--- src/rtl/heap_root_ctrl.sv ---
// ---------------------------------------------------------------------------
// heap_root_ctrl
//
// Root stage of the pipelined heap sorter. The current minimum lives in a
// register (root). While filling, each new sample is compared against the
// root. The smaller value stays at the root and the larger one is pushed down
// to level 1 as an insert op. While draining, the root is presented on the
// output stream. Each time it is consumed, a delete-min op is sent to level 1,
// which later returns the replacement minimum.
//
// Ports
//   clk, rst      clock, synchronous active-high reset
//   clk_en        global stall; nothing advances while low
//   in_*          input sample stream (valid/ready, last marks batch end)
//   out_*         sorted output stream, ascending (valid/ready, last)
//   low_out*      op towards level 1 (value, one-cycle strobe, 1 = delete)
//   low_in*       replacement minimum returned by level 1
//   ready_in      level 1 can accept a new op
//   err           sticky: level 1 returned a value that was not requested
// ---------------------------------------------------------------------------
module heap_root_ctrl #(
    parameter int DW     = 8,
    parameter int LEVELS = 4,
    parameter int CW     = $clog2(1 << (LEVELS + 1))
) (
    input  logic          clk,
    input  logic          rst,
    input  logic          clk_en,
    input  logic [DW-1:0] in_data,
    input  logic          in_valid,
    input  logic          in_last,
    output logic          in_ready,
    output logic [DW-1:0] out_data,
    output logic          out_valid,
    output logic          out_last,
    input  logic          out_ready,
    output logic [DW-1:0] low_out,
    output logic          low_out_val,
    output logic          low_out_del,
    input  logic [DW-1:0] low_in,
    input  logic          low_in_val,
    input  logic          ready_in,
    output logic          err
);

    // Total capacity: root plus the levels beneath it.
    localparam int DEPTH = (1 << (LEVELS + 1)) - 1;

    localparam logic [CW-1:0] DEPTH_C = CW'(DEPTH);
    localparam logic [CW-1:0] ONE_C   = CW'(1);
    localparam logic [CW-1:0] ZERO_C  = '0;

    typedef enum logic [1:0] {
        FILL  = 2'd0,
        DRAIN = 2'd1,
        WAIT  = 2'd2
    } state_t;

    state_t          state_reg, state_next;
    logic [CW-1:0]   count_reg, count_next;
    logic [DW-1:0]   root_reg, root_next;
    logic [DW-1:0]   low_out_reg, low_out_next;
    logic            low_out_val_reg, low_out_val_next;
    logic            low_out_del_reg, low_out_del_next;
    logic            err_reg, err_next;

    // Conditions shared by the output decode and the next-state logic.
    logic            fill_open;
    logic            drain_fire;
    logic            count_is_zero;
    logic            count_is_one;
    logic            in_smaller;

    assign count_is_zero = (count_reg == ZERO_C);
    assign count_is_one  = (count_reg == ONE_C);

    // Tie goes to the incoming sample being pushed down, so a strict compare.
    assign in_smaller = (in_data < root_reg);

    // ---------------------------------------------------------------------
    // State register
    // ---------------------------------------------------------------------
    always_ff @(posedge clk) begin
        if (rst) begin
            state_reg       <= FILL;
            count_reg       <= '0;
            root_reg        <= '0;
            low_out_reg     <= '0;
            low_out_val_reg <= 1'b0;
            low_out_del_reg <= 1'b0;
            err_reg         <= 1'b0;
        end else if (clk_en) begin
            state_reg       <= state_next;
            count_reg       <= count_next;
            root_reg        <= root_next;
            low_out_reg     <= low_out_next;
            low_out_val_reg <= low_out_val_next;
            low_out_del_reg <= low_out_del_next;
            err_reg         <= err_next;
        end
    end

    // ---------------------------------------------------------------------
    // Next-state and output decode
    // ---------------------------------------------------------------------
    always_comb begin
        state_next       = state_reg;
        count_next       = count_reg;
        root_next        = root_reg;
        low_out_next     = low_out_reg;
        low_out_val_next = 1'b0;          // op strobe lasts one enabled cycle
        low_out_del_next = low_out_del_reg;
        err_next         = err_reg;

        // An insert needs level 1 ready only when something is pushed down,
        // i.e. when the root is already occupied.
        fill_open = (state_reg == FILL) && clk_en && !rst &&
                    (count_reg < DEPTH_C) && (count_is_zero || ready_in);

        // Consuming the root needs level 1 ready unless it is the last item,
        // because every other consume triggers a delete-min.
        drain_fire = (state_reg == DRAIN) && clk_en && out_ready &&
                     (count_is_one || ready_in);

        in_ready  = fill_open;
        out_valid = (state_reg == DRAIN);
        out_last  = (state_reg == DRAIN) && count_is_one;
        out_data  = root_reg;
        low_out   = low_out_reg;
        low_out_del = low_out_del_reg;
        // The registered strobe is held across a stall but hidden from level 1
        // so it is seen for exactly one enabled cycle.
        low_out_val = low_out_val_reg && clk_en;
        err         = err_reg;

        if (clk_en) begin
            unique case (state_reg)
                FILL: begin
                    if (low_in_val) begin
                        err_next = 1'b1;
                    end
                    if (in_valid && fill_open) begin
                        count_next = count_reg + ONE_C;
                        if (count_is_zero) begin
                            root_next = in_data;
                        end else begin
                            low_out_val_next = 1'b1;
                            low_out_del_next = 1'b0;
                            if (in_smaller) begin
                                root_next    = in_data;
                                low_out_next = root_reg;
                            end else begin
                                low_out_next = in_data;
                            end
                        end
                        if (in_last || (count_reg + ONE_C == DEPTH_C)) begin
                            state_next = DRAIN;
                        end
                    end
                end

                DRAIN: begin
                    if (low_in_val) begin
                        err_next = 1'b1;
                    end
                    if (drain_fire) begin
                        if (count_is_one) begin
                            count_next = '0;
                            state_next = FILL;
                        end else begin
                            count_next       = count_reg - ONE_C;
                            low_out_val_next = 1'b1;
                            low_out_del_next = 1'b1;
                            state_next       = WAIT;
                        end
                    end
                end

                WAIT: begin
                    if (low_in_val) begin
                        root_next  = low_in;
                        state_next = DRAIN;
                    end
                end

                default: begin
                    state_next = FILL;
                end
            endcase
        end
    end

endmodule

--- config.mk ---
export PLATFORM = ihp-sg13g2
export DESIGN_NAME = heap_root_ctrl
export DESIGN_NICKNAME = d
export VERILOG_FILES = /design/src/rtl/heap_root_ctrl.sv
export SDC_FILE = /design/constraint.sdc
export NUM_CORES = 1
export LEC_CHECK = 0
export ABC_AREA = 1
export BUFFER_PORTS_ARGS = -buffer_cell sg13g2_buf_2
export CAP_MARGIN = 10
export CORE_UTILIZATION = 49
export CTS_CLUSTER_DIAMETER = 60
export DETAILED_ROUTE_END_ITERATION = 6
export PLACE_DENSITY = 0.77
export SKIP_CTS_REPAIR_TIMING = 1
export SLEW_MARGIN = 15
export SYNTH_ARGS = -nofsm -noshare
export SYNTH_HDL_FRONTEND = slang
export SYNTH_SLANG_ARGS = --single-unit
--- constraint.sdc ---
create_clock -name clk -period 1.1 [get_ports clk]
set_input_delay 0.165 -clock clk [delete_from_list [all_inputs] [get_ports clk]]
set_output_delay 0.165 -clock clk [all_outputs]
set_load 0.005 [all_outputs]
# Yosys cells after proc, flatten, opt, wreduce, memory -nomap -nowiden
# Cells that the tools add are included.
[op_classes]
add_sub_neg = 2
n_mux = 26
magnitude_cmp = 2
n_reduce_logical = 25
eq_ne = 11
n_bitwise = 1
[ops]
columns = ["cell", "n"]
rows = [
  ["8-bit two-way mux", 5],
  ["8-bit one-hot mux with 2 select lines", 1],
  ["5-bit two-way mux", 3],
  ["1-bit logical AND", 10],
  ["2-bit two-way mux", 5],
  ["5-bit one-hot mux with 2 select lines", 1],
  ["5-bit AND reduction", 2],
  ["8-bit < comparator", 1],
  ["1-bit two-way mux", 8],
  ["4-bit AND reduction", 2],
  ["2-bit by 1-bit inequality test with 1-bit output (second input constant)", 3],
  ["2-bit inequality test (second input constant)", 3],
  ["2-bit one-hot mux with 3 select lines", 1],
  ["6-bit AND reduction", 1],
  ["5-bit by 1-bit adder with 5-bit output (second input constant)", 1],
  ["5-bit by 1-bit equality test with 1-bit output (second input constant)", 1],
  ["5-bit equality test (second input constant)", 1],
  ["5-bit logical NOT", 1],
  ["5-bit < comparator (second input constant)", 1],
  ["5-bit by 1-bit subtractor with 5-bit output (second input constant)", 1],
  ["1-bit one-hot mux with 2 select lines", 2],
  ["2-bit nonzero test", 2],
  ["1-bit logical OR", 3],
  ["3-bit inequality test (second input constant)", 1],
  ["7 further kinds", 7],
]
[totals]
word_cells = 74
ff_bits = 26
output_inout_bits = 22

# Logic depth before layout (Yosys ltp)
[logic_depth]
depth_word = 8
mapped_depth = 16

# Worst setup path after synthesis
# No wires, ideal clock.
[synth_path]
path_kind = "register to register"
start = "reg count_reg[1]"
end = "reg root_reg[0], in the netlist out_data[0]"
arrival_ns = 1.122
stages_incl_launch_ff = 12
path_buffers = 0
setup_ns = 0.120
period_less_slack_ns = 1.243
path_slack_ns = -0.143
required_ns = 0.980
cell_sequence = "dfrbpq_1 nor2_2 nand3_1 nand2_2 nand4_1 nand2_2 nand2_2 nor2_2 nand2_2 nand2_1 nand2_1 nor2b_1"
[synth_via]
elab_chain_cells = 6
elab_cells_between_ends = 12
cone_classes = "order compare (1); eq/ne (2); mux (3); reduce/logical (6)"
[synth_rtl]
columns = ["item", "line_no", "text"]
rows = [
  ["start, declared", "60", "logic [CW-1:0] count_reg, count_next;"],
  ["start signal, assigned", "94", "count_reg <= count_next;"],
  ["5-bit < comparator / 5-bit logical NOT (equally long branches)", "118, 74", ""],
  ["1-bit logical AND / 1-bit logical OR (equally long branches)", "117, 118", ""],
  ["1-bit logical AND", "118", "(count_reg < DEPTH_C) && (count_is_zero || ready_in);"],
  ["1-bit logical AND", "142", "if (in_valid && fill_open) begin"],
  ["2-bit by 1-bit inequality test with 1-bit output (no source line)", "-", ""],
  ["5-bit AND reduction (no source line)", "-", ""],
  ["end signal, assigned", "95", "root_reg <= root_next;"],
  ["end, declared", "61", "logic [DW-1:0] root_reg, root_next;"],
]
# Several ways; a longest one is shown, not always the timed one. The select of a mux whose other input is x is not followed.
# A chain may end at the register's enable or synchronous reset.

# Worst setup path in the final report
[layout_path]
start = "reg count_reg[2]"
end = "reg low_out_del_reg, in the netlist low_out_del"
[layout_via]
elab_chain_cells = 6
elab_cells_between_ends = 14
cone_classes = "order compare (1); eq/ne (5); reduce/logical (8)"
[layout_rtl]
columns = ["item", "line_no", "text"]
rows = [
  ["5-bit < comparator / 5-bit logical NOT (equally long branches)", "118, 74", ""],
  ["1-bit logical AND / 1-bit logical OR (equally long branches)", "117, 118", ""],
  ["1-bit logical AND", "118", ""],
  ["1-bit logical AND", "142", ""],
  ["2-bit by 1-bit inequality test with 1-bit output (no source line)", "-", ""],
  ["6-bit AND reduction (no source line) *", "-", ""],
  ["end signal, assigned", "98", "low_out_del_reg <= low_out_del_next;"],
  ["end, declared", "64", "logic low_out_del_reg, low_out_del_next;"],
]
# Mark *: on every way between the ends. The rest lies on a longest branch, timed or not.

==> metrics.log <==
INFO  metric power_leakage = 118 nW
INFO  metric number_of_max_fanout_violations_in_the_final_report = 0
INFO  metric final_max_slew_viol_count = 0
INFO  metric critPathCapture = low_out_del$_SDFFE_PP0P_
INFO  metric crit_path_cells = nor2_2 > buf_2 > nand4_1 > a21oi_1 > nor2_2 > buf_1 > a21oi_2 > nand2_2 > nor2_2 > nand2b_1 > nand2_2 > a21oi_1
INFO  metric wirelength = between 6 and 7 mm
INFO  metric critical_path.startpoint = count_reg[2]$_SDFFE_PP0P_
INFO  metric die-area = 0.0129 mm^2
INFO  metric path_class = flip-flop to flip-flop
INFO  metric final-setup-viol-count = 26
INFO  metric detailed_place_hpwl = 5.54 mm
INFO  metric htreeDepth = 2
INFO  metric path_delay_family = simple AND/OR/NAND/NOR gates
INFO  metric rsz0062_at_grt = yes
INFO  metric finClkSkew = about 9.4 ps
INFO  metric post-route-cell-area = about 0.0044 mm^2
INFO  metric placeableCoreArea = 0.00591 mm^2
INFO  metric drt-wirelength-per-cell = 17.7 um
INFO  metric comb_power_share = 0.140
INFO  metric first_global_vias = 1841
INFO  metric drt-initial-drc-count = 69
INFO  metric synth_area_per_cell = approximately 13 um^2
INFO  metric holdCritPathClass = input port to flip-flop
INFO  metric setup_ws = -186 ps
INFO  metric reg2reg_depth = 12
INFO  metric part_of_the_yosys_area_used_for_sequential_elements = 0.421
INFO  metric ys_ff_latch = 26
INFO  metric crit_path_max_fanout = 3
INFO  metric postLayoutCoreUtil = 0.737
INFO  metric fin_hold_ws = around 150 ps
INFO  metric gr-total-overflow = 0
INFO  metric switchingPower = 0.388 mW
INFO  metric cts_root_buf = buf_4
INFO  metric postRouteAntennaNets = 0
INFO  metric global_route_wire_length_before_repair = about 10 mm
INFO  metric floorplan.rows = 20
INFO  metric tightestPinTransition = 217 ps
INFO  metric num_tap_cells = 0
INFO  metric pwr_density_cell = 461 mW/mm^2
INFO  metric intPower = about 1.6 mW
INFO  metric cts.path.max_buffers = 2
INFO  metric dr_total_vias = 1830
INFO  metric clk_latency = 200 ps
INFO  metric reg2reg_setup_slack = -190 ps
INFO  metric max-cap-violations = 0
INFO  metric worst-path-stages = 12
INFO  metric report.final.hold_viol_count = 0
INFO  metric drc_errors = 0
INFO  metric path_clk_slew = 50 ps
INFO  metric slew-limit-headroom = 0.914
INFO  metric ys_warn_count = 1
INFO  metric viasPerCell = just under 5
INFO  metric antenna-diode-count = 0
INFO  metric critical_path.reg2reg.endpoint = low_out_del$_SDFFE_PP0P_
INFO  metric clockPowerShare = 0.201
INFO  metric worstPathArrival = 1370 ps
INFO  metric floorplan.die.width = 114 um
INFO  metric gpl.final_weighted_congestion = 0.501
INFO  metric crit-reg2reg-launch = count_reg[2]$_SDFFE_PP0P_
INFO  metric nNetsFinal = 400
INFO  metric status = complete, but fails checks
INFO  metric grt_start_max_net_pins = 9
INFO  metric fmax_achieved = ~780 MHz
INFO  metric total_power = around 2 mW
INFO  metric synthDistinctLibCells = 24
INFO  metric fraction_of_layout_instances_using_a_drive_strength_above_1 = 0.302
INFO  metric fp.dieH = 114 um
INFO  metric port_buffers = 45
INFO  metric clkSinkCount = 26
INFO  metric preCtsSetupSlack = -198 ps
INFO  metric cts_buffers = 5
INFO  metric worst_ep_required_time = 1180 ps
INFO  metric cp_num_buf_inv = 2
INFO  metric clock_tree_from_tritoncts = done
INFO  metric cpPeakStageDelay = approximately 200 ps
INFO  metric initial_core_util = 0.512
INFO  metric final_period_minus_worst_setup_slack = around 1300 ps
INFO  metric max-vdd-ir-drop = just under 0.005 V
INFO  metric timing.critical_path.from_type = flip-flop
INFO  metric synthToLayoutAreaGrowth = 44.1%
INFO  metric sw_frac = 0.193
INFO  metric grt.total_usage = 0.0726
INFO  metric crit_top_cell = nor2_2
INFO  metric design.portCount = 46
INFO  metric synth_area = 0.00303 mm^2
INFO  metric drtPass1Iterations = 4
INFO  metric seqPwrFrac = 0.659
INFO  metric synthCells = 240
INFO  metric final_min_period_over_clock_period = 1.17
INFO  metric placed_cell_area = 0.00413 mm^2
INFO  metric endpoint_kind = flip-flop
INFO  metric antenna_found_initial = 0
INFO  metric cp_slowest_cell = dfrbpq_2
INFO  metric violated_checks = setup timing
-- cell usage after synthesis (all sizes together) --
| cell type | number | area share |
|---|---|---|
| nand4 | 2 | 0.0072 |
| xnor2 | 1 | 0.0048 |
| a21oi | 35 | 0.10 |
| o21ai | 16 | 0.048 |
| nor2b | 9 | 0.027 |
| a22oi | 5 | 0.018 |
| inv | 37 | 0.074 |
| nand2b | 3 | 0.0090 |
| tiehi | 1 | 0.0024 |
| and3 | 1 | 0.0042 |
| dfrbpq | 26 | 0.42 |
| nor3 | 4 | 0.014 |
| nor2 | 31 | 0.079 |
| nand3 | 12 | 0.036 |
| buf | 4 | 0.017 |
| nand2 | 53 | 0.13 |
-- worst min-delay path by stage --
stage | from | end | slack, ps | depth (start not counted)
after floorplan | rst | low_out_del$_SDFFE_PP0P_ | 220 | 1
after global placement | err$_SDFFE_PP0P_ | err$_SDFFE_PP0P_ | 280 | 2
after detailed placement | err$_SDFFE_PP0P_ | err$_SDFFE_PP0P_ | 300 | 2
after CTS | in_data[0] | low_out[0]$_SDFFE_PP0P_ | 140 | 3
after global routing | in_data[0] | low_out[0]$_SDFFE_PP0P_ | 140 | 3
final | in_data[0] | low_out[0]$_SDFFE_PP0P_ | 150 | 3
-- logic make-up after synthesis --
group | synth area share
compound gates | 0.171
xor+xnor | 0.00480
other cells | 0.00240
buf+inv | 0.0911
simple gates | 0.310
flops | 0.421
-- cells in the final DEF, fill, tap and decap left out, types with 5 or more instances in the layout --
cell type	netlist	routed
buf_1	2	51
tiehi	1	26
buf_2	0	51
nor2b_1	9	7
nor2_1	27	21
buf_4	1	8
a21oi_2	0	8
nand3_1	12	12
a21oi_1	35	27
nand2_1	48	34
dfrbpq_1	26	22
nor2_2	4	10
a22oi_1	5	5
o21ai_1	16	16
nand2_2	5	19
inv_1	33	34
-- worst min-delay path, delay by kind of cell --
kind                   cells  cell delay [ps]
buffers and inverters      1               60
AND/OR/NAND/NOR            1               40
AO/OA/AOI/OAI              1               50
-- power groups by stage --
stage / logic (mW) / registers, mW / clock network [mW]
2_1_floorplan: 0.138 / 1.35 / 0
3_3_place_gp: 0.256 / 1.34 / 0
3_5_place_dp: 0.262 / 1.34 / 0
4_1_cts: 0.263 / 1.32 / 0.412
5_1_grt: 0.313 / 1.32 / 0.449
6_report: 0.282 / 1.32 / 0.405
-- layout make-up --
cell class	instances	area, um^2
multi-input cells	172	1610
fillers	317	1550
flip-flops and latches	26	1280
repair buffers	108	963
inverters	37	229
tie cells	26	189
clock buffers	6	79.8
clock inverters	2	10.9
-- stage by stage --
| step | cells | TNS, ps |
|---|---|---|
| floorplan | 265 | -1940 |
| global placement | 362 | -1890 |
| detailed placement | 362 | -2790 |
| CTS | 370 | -2880 |
| global route | 377 | -5890 |
| finish | 377 | -3090 |
-- layer usage --
metal | up-vias | track usage | routed length [um]
Metal5 | - | 0 | 0
Metal2 | 770 | 0.179 | 3730
Metal3 | 20 | 0.118 | 2860
Metal1 | 1040 | - | -
Metal4 | 0 | 0 | 99
No activity file was read; power rests on OpenSTA's default activity.
